===== config.mk =====
export PLATFORM = ihp-sg13g2
export DESIGN_NAME = alu_mult_seq
export DESIGN_NICKNAME = d
export VERILOG_FILES = /design/src/rtl/alu_mult_seq_pkg.sv /design/src/rtl/fulladder.sv /design/src/rtl/rca_adder.sv /design/src/rtl/alu_mult_seq.sv
export SDC_FILE = /design/constraint.sdc
export NUM_CORES = 1
export LEC_CHECK = 0
export BUFFER_PORTS_ARGS = -buffer_cell sg13g2_buf_2
export CAP_MARGIN = 20
export CORE_ASPECT_RATIO = 0.6
export CORE_MARGIN = 20
export CORE_UTILIZATION = 35
export DETAILED_ROUTE_END_ITERATION = 8
export PLACE_DENSITY = 0.59
export SYNTH_ARGS = -nofsm -noshare
export SYNTH_HDL_FRONTEND = slang
export SYNTH_SLANG_ARGS = --single-unit

===== constraint.sdc =====
create_clock -name clk -period 9.3 [get_ports clk]
set_clock_uncertainty 0.05 [all_clocks]
set_input_delay 0.93 -clock clk [delete_from_list [all_inputs] [get_ports clk]]
set_output_delay 0.93 -clock clk [all_outputs]
set_load 0.02 [all_outputs]

===== src/rtl/alu_mult_seq_pkg.sv =====
// Shared definitions for the sequential shift-add multiplier.
//   ALU_WIDTH : default datapath width of the RISC ALU
//   mult_state_e : multiplier sequencer states (encodings fixed for debug visibility)
package alu_mult_seq_pkg;

    localparam int unsigned ALU_WIDTH = 32;

    typedef enum logic [1:0] {
        ST_IDLE = 2'd0,
        ST_RUN  = 2'd1,
        ST_FIX  = 2'd2,
        ST_DONE = 2'd3
    } mult_state_e;

endpackage


===== src/rtl/fulladder.sv =====
// Single-bit full adder cell.
//   a, b, cin : addend bits and carry-in
//   sum, cout : sum bit and carry-out
module fulladder (
    input  logic a,
    input  logic b,
    input  logic cin,
    output logic sum,
    output logic cout
);

    assign sum  = a ^ b ^ cin;
    assign cout = (a & b) | (cin & (a ^ b));

endmodule


===== src/rtl/rca_adder.sv =====
// WIDTH-bit ripple-carry adder built from a chain of fulladder cells.
//   a, b : addends (WIDTH bits)
//   cin  : carry into bit 0
//   sum  : WIDTH-bit sum
//   cout : carry out of the top bit
module rca_adder #(
    parameter int unsigned WIDTH = 32
) (
    input  logic [WIDTH-1:0] a,
    input  logic [WIDTH-1:0] b,
    input  logic             cin,
    output logic [WIDTH-1:0] sum,
    output logic             cout
);

    logic [WIDTH:0] carry;

    assign carry[0] = cin;

    for (genvar i = 0; i < WIDTH; i++) begin : g_bit
        fulladder u_fa (
            .a    (a[i]),
            .b    (b[i]),
            .cin  (carry[i]),
            .sum  (sum[i]),
            .cout (carry[i+1])
        );
    end

    assign cout = carry[WIDTH];

endmodule


===== src/rtl/alu_mult_seq.sv =====
// Multi-cycle shift-add multiplier: one partial product per clock through a
// WIDTH-bit ripple-carry adder, sign fix-up applied once at the end.
//   clk, rst  : clock and asynchronous active-high reset
//   start     : operation request, accepted in IDLE or DONE
//   is_signed : 1 = two's-complement operands (sampled with start)
//   a, b      : multiplicand / multiplier (sampled with start)
//   busy      : high while RUN or FIX
//   done      : one-cycle pulse, product valid
//   product   : 2*WIDTH-bit result, held until the next result is ready
// CNT_W must satisfy 2^CNT_W > WIDTH so the counter can hold WIDTH.
module alu_mult_seq
    import alu_mult_seq_pkg::*;
#(
    parameter int unsigned WIDTH = ALU_WIDTH,
    parameter int unsigned CNT_W = 6
) (
    input  logic               clk,
    input  logic               rst,
    input  logic               start,
    input  logic               is_signed,
    input  logic [WIDTH-1:0]   a,
    input  logic [WIDTH-1:0]   b,
    output logic               busy,
    output logic               done,
    output logic [2*WIDTH-1:0] product
);

    localparam int unsigned PW = 2 * WIDTH;

    mult_state_e      state_q,   state_d;
    logic [CNT_W-1:0] cnt_q,     cnt_d;
    logic [WIDTH-1:0] mcand_q,   mcand_d;
    logic [WIDTH-1:0] mplier_q,  mplier_d;
    logic [WIDTH-1:0] acc_hi_q,  acc_hi_d;
    logic             neg_q,     neg_d;
    logic [PW-1:0]    product_q, product_d;
    logic             busy_q,    busy_d;
    logic             done_q,    done_d;

    logic [WIDTH-1:0] add_sum;
    logic             add_cout;
    logic [WIDTH-1:0] a_mag;
    logic [WIDTH-1:0] b_mag;
    logic [WIDTH:0]   step_hi;
    logic [PW-1:0]    acc_full;

    // Partial-product adder: acc_hi + mcand, carry kept as bit WIDTH
    rca_adder #(
        .WIDTH (WIDTH)
    ) u_rca (
        .a    (acc_hi_q),
        .b    (mcand_q),
        .cin  (1'b0),
        .sum  (add_sum),
        .cout (add_cout)
    );

    // Operand magnitudes; -2^(W-1) maps to 2^(W-1), which still fits unsigned
    always_comb begin
        a_mag = a;
        b_mag = b;
        if (is_signed && a[WIDTH-1]) a_mag = WIDTH'(~a + WIDTH'(1));
        if (is_signed && b[WIDTH-1]) b_mag = WIDTH'(~b + WIDTH'(1));
    end

    // Conditional add for the current multiplier LSB, before the right shift
    always_comb begin
        step_hi  = mplier_q[0] ? {add_cout, add_sum} : {1'b0, acc_hi_q};
        acc_full = {acc_hi_q, mplier_q};
    end

    // State and datapath registers
    always_ff @(posedge clk or posedge rst) begin
        if (rst) begin
            state_q   <= ST_IDLE;
            cnt_q     <= '0;
            mcand_q   <= '0;
            mplier_q  <= '0;
            acc_hi_q  <= '0;
            neg_q     <= 1'b0;
            product_q <= '0;
            busy_q    <= 1'b0;
            done_q    <= 1'b0;
        end else begin
            state_q   <= state_d;
            cnt_q     <= cnt_d;
            mcand_q   <= mcand_d;
            mplier_q  <= mplier_d;
            acc_hi_q  <= acc_hi_d;
            neg_q     <= neg_d;
            product_q <= product_d;
            busy_q    <= busy_d;
            done_q    <= done_d;
        end
    end

    // Next-state and datapath control
    always_comb begin
        state_d   = state_q;
        cnt_d     = cnt_q;
        mcand_d   = mcand_q;
        mplier_d  = mplier_q;
        acc_hi_d  = acc_hi_q;
        neg_d     = neg_q;
        product_d = product_q;

        unique case (state_q)
            ST_IDLE, ST_DONE: begin
                if (state_q == ST_DONE) state_d = ST_IDLE;
                if (start) begin
                    mcand_d  = a_mag;
                    mplier_d = b_mag;
                    neg_d    = is_signed & (a[WIDTH-1] ^ b[WIDTH-1]);
                    acc_hi_d = '0;
                    cnt_d    = CNT_W'(WIDTH);
                    state_d  = ST_RUN;
                end
            end
            ST_RUN: begin
                // Shift {carry, acc_hi, multiplier} right by one
                acc_hi_d = step_hi[WIDTH:1];
                mplier_d = {step_hi[0], mplier_q[WIDTH-1:1]};
                cnt_d    = cnt_q - CNT_W'(1);
                if (cnt_q == CNT_W'(1)) state_d = ST_FIX;
            end
            ST_FIX: begin
                product_d = neg_q ? PW'(~acc_full + PW'(1)) : acc_full;
                state_d   = ST_DONE;
            end
            default: state_d = ST_IDLE;
        endcase

        busy_d = (state_d == ST_RUN) || (state_d == ST_FIX);
        done_d = (state_d == ST_DONE);
    end

    assign busy    = busy_q;
    assign done    = done_q;
    assign product = product_q;

endmodule


# == Word-level counts from Yosys, hierarchy flattened ==
# Index checks and enable logic that the tools add are counted.
# word_totals
mem_bits_rw,0
latch_bits,0
rom_bits,0
reg_bits,171
n_memories,0
word_cells,205
# op_classes
n_eq_ne,8
order_cmp,0
bitwise_logic,162
multipliers,0
div,0
mux,14
shift,0
add_sub_neg,4
n_reduce_logical,8
# op_table
operator,n
$mux W32,4
$pmux W32 S2,2
$add A32 B1 Y32 const B,2
$add A64 B1 Y64 const B,1
$and A1 B1 Y1,64
$mux W64,1
$not A32 Y32,2
$not A64 Y64,1
$xor A1 B1 Y1,64
$mux W33,1
$or A1 B1 Y1,31
$pmux W6 S2,1
$eq A2 B2 Y1 const B,4
$eq A6 B1 Y1 const B,1
$mux W2,3
$mux W6,1
$pmux W2 S3,1
$sub A6 B1 Y6 const B,1
$eq A2 B1 Y1 const B,2
$reduce_and A2 Y1,2
$logic_and A1 B1 Y1,2
$logic_not A2 Y1,1
$ne A2 B2 Y1 const B,1
$reduce_bool A2 Y1,1
other kinds (2),2

# == Depth between registers and ports, before layout ==
# Gate-level depths: netlist of run 1.
# logic_depth
ltp_word,65
mapped_depth,19
mapped_depth_nobuf,14

# == Modules after synthesis ==
# Synthesis of run 1 repeated with hierarchy kept, for this count alone.
# hier_totals
hier_cells,1370
area_unflattened_um2,19983.5
# by_module_without_submodules
module,seq_area_each_um2,instances,area_each_um2,cells_each
alu_mult_seq,8377.1,1,18299.8,1210
fulladder,0.0,32,52.6,5

# == Worst setup path after synthesis of run 1 ==
# OpenSTA, ideal clock, no wires.
# synth_timing
path_kind,input port to flip-flop
start,input port a[1]
end,register mcand_q[31]
n_path_buf,1
t_arrival_ps,2989
path_slack_ps,6133
setup_ps,128
cell_stages,15
t_required_ps,9122
cell_sequence,nor4_2 -> and4_1 -> buf_1 -> nand4_1 -> nor4_2 -> nand4_1 -> nor4_1 -> nand4_1 -> or2_1 -> nor3_2 -> nand3b_1 -> nor3_1 -> nor2b_1 -> o21ai_1 -> o21ai_1
# synth_via
elab_chain_len,3
# synth_lines
element,line,rtl
from (decl),alu_mult_seq.sv:21,"input logic [WIDTH-1:0] a,"
$not A32 Y32,alu_mult_seq.sv:62,if (is_signed && a[WIDTH-1]) a_mag = WIDTH'(~a + WIDTH'(1));
$add A32 B1 Y32,alu_mult_seq.sv:62,
$mux W32,alu_mult_seq.sv:62,
to (signal assigned),alu_mult_seq.sv:87,mcand_q <= mcand_d;
to (decl),alu_mult_seq.sv:32,"logic [WIDTH-1:0] mcand_q, mcand_d;"
# Every way passes these cells.
# A chain may end at the register's enable or synchronous reset.

# == Worst setup path in the final report of run 1 ==
# Ends and elaborated chain as after synthesis.

==> results.txt, run 1 <==
status: complete, but fails checks
failing checks: fanout limit
max frequency: 264 MHz
Post-Syn Area: 19500 µm²
Worst slew margin: 81.7%
Primary FF master, synth: dfrbpq_1
slowest cell delay on critical path: 0.34 ns
critical path type: primary input to register
IO Count: 134
CP endpoint kind: register
share of layout cells above drive strength 1: 12.3%
Power Dens Cells: 174 nW/µm²
Die Wd: 344 µm
die area: 76700 µm²
cell repeated most along the worst path: nand4_1
GR Util All Layers: 7.29%
area grow syn2layout: 17.6%
DRT antenna net count: 0
DRT Pass-1 Iters: 4
root buf cell: buf_16
worst vdd ir: 5.42 mV
synth unique cells: 30
CTS buffer count: 49
Hold Path Class: register to register
RSZ-0062 raised after global routing: false
Final Setup Violations: 0
row cnt: 47
Syn Nets: 1408
Worst setup SP type: primary input
total of max-cap violations: 0
DR vias/cell: 6.17
Critical Path RT: 9.41 ns
post-synth top area share: 43.1%
final hold vios: 0
Syn Area/Cell: 14.5 µm²
DR vias: 9415
P_leak: 2080 nW
Max Root-Sink Buffers: 3
sequential share of the synthesized area: 43.1%
crit path max-delay cell type: nand4_1
ranking of synthesized cells by area: dfrbpq_1 (43%), o21ai_1 (9.7%), nand2_1 (7.9%), xnor2_1 (6.9%), xor2_1 (6.1%)
setup bufs post-CTS: 0
CP Data Arrival Time: 3.89 ns
Post-CTS Hold Buffers: 0
sum of negative setup slack: 0 ns
initial antenna violation count: 0
later-pin clock latency in the skew report: 0.30 ns
YS warnings: 1
max-fanout violation count: 1
final std cells w/o fill: 1526
Mapped Cells: 1340
Antenna Cells: 0
drt initial violations: 354
DRC: 0
first-pass GRT wire length: 65.3 mm
DP Cell Count: 1466
Die Y: 223 µm
Reg clk slew, reported paths: 0.02 ns
max-slew violation count: 0
tap cells: 0
GPL Wtd Cong: 0.493
largest net degree at the start of global routing: 17
Post-Route WL: 42.9 mm
Sink Count: 171
H-tree levels: 5
Cell Chain, Critical Path: buf_2 -> nor4_2 -> and4_1 -> nand4_1 -> nor4_2 -> nand4_1 -> nor4_1 -> nand4_1 -> or2_1 -> nor3_2 -> nand3b_1 -> nor3_1 -> nor2b_1 -> o21ai_1 -> o21ai_1
Synth area leader: dfrbpq_1
min Tclk post-route: 3.78 ns
DP Wirelength: 34.3 mm
Core ar.: 54000 µm²
CTS tree: done
area of the multi-input gates: 9800 µm²
FF/Latch Area: 8380 µm²
worst-margin pin slew: 0.460 ns
post-synthesis sequential element count: 171
vias in the first global route: 9689
Final period util: 40.7%
Initial Util: 36.0%
grt ovf: 0
PortBufs: 133
Final #Nets: 1585
crit-path max FO: 4
FILL cells: 3308
Resize count post-CTS: 0
Routed WL per cell: 28.1 µm
final cells by class:
type	instances	area share [%]
Inverter	75	1.78
Clock inverter	11	0.262
Timing Repair Buffer	243	8.76
Clock buffer	49	9.72
Multi-Input combinational cell	977	42.9
Sequential cell	171	36.6
cell usage in the layout (no fill, tap or decap), types with 17 or more instances in the layout:
cell      count
nand2_1     213
o21ai_1     208
dfrbpq_1    171
buf_2       133
buf_1       110
xnor2_1      93
inv_1        86
nor2_1       84
xor2_1       82
a22oi_1      53
buf_16       49
or2_1        29
a21oi_1      28
nor3_1       27
and2_1       19
nand3_1      17
report_power, final:
part           switching [W]  internal [W]  total (W)
Combinational       0.000688      0.000519    0.00121
Clock               0.000295      0.000766    0.00106
Sequential          0.000235       0.00147    0.00170
path summary, 6_finish.rpt:
kind	startpoint	end	slack, ns	depth (start not counted)
max	a[1]	mcand_q[31]$_DFFE_PP0P_	5.52	15
min	product[26]$_DFFE_PP0P_	product[26]$_DFFE_PP0P_	0.23	2
max reg2reg	mplier_q[0]$_DFFE_PP0P_	product[63]$_DFFE_PP0P_	5.81	14
min reg2reg	product[26]$_DFFE_PP0P_	product[26]$_DFFE_PP0P_	0.23	2
max in group asynchronous	rst	product[29]$_DFFE_PP0P_	6.85	8
min in group asynchronous	rst	acc_hi_q[7]$_DFFE_PP0P_	1.16	3
layer usage:
metal / track usage [%] / vias up / wire, µm
Metal5: 0 / - / 0
Metal4: 0.0847 / 0 / 770
Metal3: 14.2 / 136 / 22400
Metal2: 14.9 / 4322 / 19700
Metal1: - / 4957 / -
synthesized netlist by cell type, types with 5 or more instances:
master      n
nor2_1     84
or2_1      29
xnor2_1    93
xor2_1     82
or3_1      10
a21oi_1    28
inv_1      75
nand3b_1    9
nor4_1     16
nand4_1    11
buf_1     114
nand2_1   213
o21ai_1   208
nor3_1     27
nor4_2      5
and2_1     19
or4_1      10
a22oi_1    53
nand2b_1   16
a221oi_1   13
a21o_1     14
nor2b_1     9
nand3_1    17
dfrbpq_1  171
critical path: cells and delay by family:
kind                   cells  cell delay (ns)
buffers and inverters      1             0.08
AO/OA/AOI/OAI              2             0.16
AND/OR/NAND/NOR           12             2.71
flip-flops by register name, indices dropped and copies added (netlist names), 2 cells and up:
register / flops
product: 64
acc_hi_q: 32
mcand_q: 32
mplier_q: 32
cnt_q: 6
state_q: 2
kinds of logic (layout without fill, tap and decap cells):
group	count (synthesis)	after routing	share of synthesized area, %
simple gates	482	482	21.1
compound gates	316	316	15.8
buf+inv	192	378	6.55
xor+xnor	175	175	13.1
flops	171	171	43.1
mux	4	4	0.373
through the flow:
stage	area (µm²)	worst slack, ns	util (%)	total power (W)	hold WS [ns]
6_report	22900	5.52	42.4	0.00397	0.227
5_1_grt	22900	5.05	42.4	0.00420	0.247
4_1_cts	22900	5.40	42.4	0.00399	0.233
3_5_place_dp	20600	5.10	38.2	0.00292	0.225
3_3_place_gp	20600	5.19	38.2	0.00289	0.222
2_1_floorplan	19500	5.21	-	0.00257	0.213
(Power assumes the default switching activity.)
==> run 2: changes to the inputs <==
- PLACE_DENSITY: 0.59 -> 0.61
- clock period: 9.3 -> 3.1 ns (I/O delays scaled with it)
==> run 2 against run 1 <==
The run still ends with fanout limit unresolved. Count of clock-buffer cells in the layout is the same. Final area grew 0.67%. Critical path depth is the same. Clock power grew to 3.0 times the previous value. Sequential power grew to 3.0 times the previous value. Sequential share of layout area shrank 0.24 points. Hold slack lost 0.025 ns. Setup slack lost 5.3 ns. Global-route usage is essentially flat. Combinational power grew to 3.0 times the previous value. Wire length shrank 0.18%. Utilization grew 0.28 points.
==> results.txt, run 2 (same netlist as run 1, synthesis figures left out) <==
critical path type: primary input to register
H-tree levels: 5
CTS tree: done
PortBufs: 133
GPL Wtd Cong: 0.486
Die Wd: 344 µm
Switching Fraction: 30.6%
drt initial violations: 322
Pint: 0.00827 W
first-pass GRT wire length: 65.9 mm
CP endpoint kind: register
Sink Count: 171
Clk pwr share: 26.7%
dpl ws: -0.118 ns
Initial Util: 36.0%
CTS buffer count: 49
Critical Path RT: 3.21 ns
DRC: 0
grt ovf: 0
Core ar.: 54000 µm²
CP Data Arrival Time: 3.00 ns
DR vias: 9456
initial antenna violation count: 0
Reg clk slew, reported paths: 0.02 ns
failing checks: fanout limit
Worst slew margin: 80.2%
max-fanout violation count: 1
Cell Chain, Critical Path: buf_2 -> nor4_2 -> and4_1 -> nand4_1 -> nor4_2 -> nand4_1 -> nor4_2 -> nand4_1 -> or2_1 -> nor3_2 -> nand3b_1 -> nor3_1 -> nor2b_1 -> o21ai_1 -> o21ai_1
Power Dens Cells: 518 nW/µm²
later-pin clock latency in the skew report: 0.29 ns
vias in the first global route: 9891
Antenna Cells: 0
crit path max-delay cell type: nand4_1
die area: 76700 µm²
Post-CTS Hold Buffers: 0
slowest cell delay on critical path: 0.35 ns
GR Util All Layers: 7.29%
Fin Hold WS: 0.202 ns
FILL cells: 3318
Worst setup SP type: primary input
sum of negative setup slack: 0 ns
max-slew violation count: 0
final hold vios: 0
max frequency: 346 MHz
area grow syn2layout: 18.4%
DRT Pass-1 Iters: 4
register share of total power: 42.8%
IO Count: 134
share of layout cells above drive strength 1: 12.4%
Hold Path Class: primary input to register
max reg flops: 64
status: complete, but fails checks
P_leak: 2080 nW
final worst slack: 0.211 ns
tap cells: 0
Final period util: 93.2%
Post-Route WL: 42.9 mm
DRT antenna net count: 0
row cnt: 47
combinational share of power: 30.5%
commonest non-fill, non-tap cell in the layout: nand2_1
Final #Nets: 1603
min Tclk post-route: 2.89 ns
root buf cell: buf_16
crit-path max FO: 4
total of max-cap violations: 0
largest net degree at the start of global routing: 17
DR vias/cell: 6.12
most frequent cells in the layout: nand2_1 (213), o21ai_1 (208), dfrbpq_1 (171), buf_2 (134), buf_1 (126)
P_sw: 0.00365 W
Final Setup Violations: 0
final core utilization: 42.7%
DP Wirelength: 34.3 mm
Routed WL per cell: 27.8 µm
Max Root-Sink Buffers: 3
worst-margin pin slew: 0.496 ns
Die Y: 223 µm
worst vdd ir: 7.06 mV
## run 2: cell types whose count changed in the layout (fill, tap and decap cells not counted)
cell | before | now
inv_2 | 0 | 1
inv_1 | 86 | 85
buf_2 | 133 | 134
nor4_2 | 5 | 6
buf_1 | 110 | 126
buf_4 | 0 | 1
nor4_1 | 16 | 15
## run 2: cell type report
type | instances | area [µm²] | share of cell area [%]
multi-input combinational | 977 | 9810 | 42.6
clock inverter | 11 | 59.9 | 0.260
inverter | 75 | 410 | 1.78
timing repair buffer | 261 | 2140 | 9.31
sequential | 171 | 8380 | 36.4
clock buffer | 49 | 2220 | 9.65
## run 2: path summary, 6_finish.rpt
check | startpoint | to | slack (ns) | cells past startpoint
max in group asynchronous | rst | product[38]$_DFFE_PP0P_ | 1.77 | 6
max | a[1] | mcand_q[31]$_DFFE_PP0P_ | 0.21 | 15
min reg2reg | product[13]$_DFFE_PP0P_ | product[13]$_DFFE_PP0P_ | 0.23 | 2
min | a[27] | mcand_q[27]$_DFFE_PP0P_ | 0.20 | 3
max reg2reg | mplier_q[1]$_DFFE_PP0P_ | product[63]$_DFFE_PP0P_ | 0.28 | 16
min in group asynchronous | rst | mcand_q[26]$_DFFE_PP0P_ | 0.27 | 2
## run 2: power by group through the flow
stage	logic [W]	registers, W	clock network [W]
after floorplan	0.00282	0.00489	0
after global placement	0.00356	0.00511	0
after detailed placement	0.00361	0.00513	0
after CTS	0.00365	0.00511	0.00320
after global routing	0.00407	0.00522	0.00330
final	0.00364	0.00511	0.00318
## run 2: worst max-delay path, delay by kind of cell
kind / cells / cell delay, ns
compound gates: 2 / 0.16
simple gates: 12 / 2.44
buf+inv: 1 / 0.08
## run 2: what timing repair did
item	CTS	global route
resized for setup	0	1
endpoints found under the setup margin	0	7
setup buffers	0	3
## run 2: routing by layer
| metal | wire (µm) | global-route usage (%) | vias up |
|---|---|---|---|
| Metal5 | 48 | 0 | - |
| Metal4 | 872 | 0.0790 | 2 |
| Metal3 | 21600 | 13.7 | 150 |
| Metal2 | 20400 | 15.5 | 4305 |
| Metal1 | - | - | 4999 |
## run 2: metrics by stage
step                std cells  instance area, µm²  power [W]
floorplan                1340               19500    0.00770
global placement         1481               20700    0.00867
detailed placement       1481               20700    0.00875
global route             1544               23000     0.0126
finish                   1544               23000     0.0119
CTS                      1541               23000     0.0120
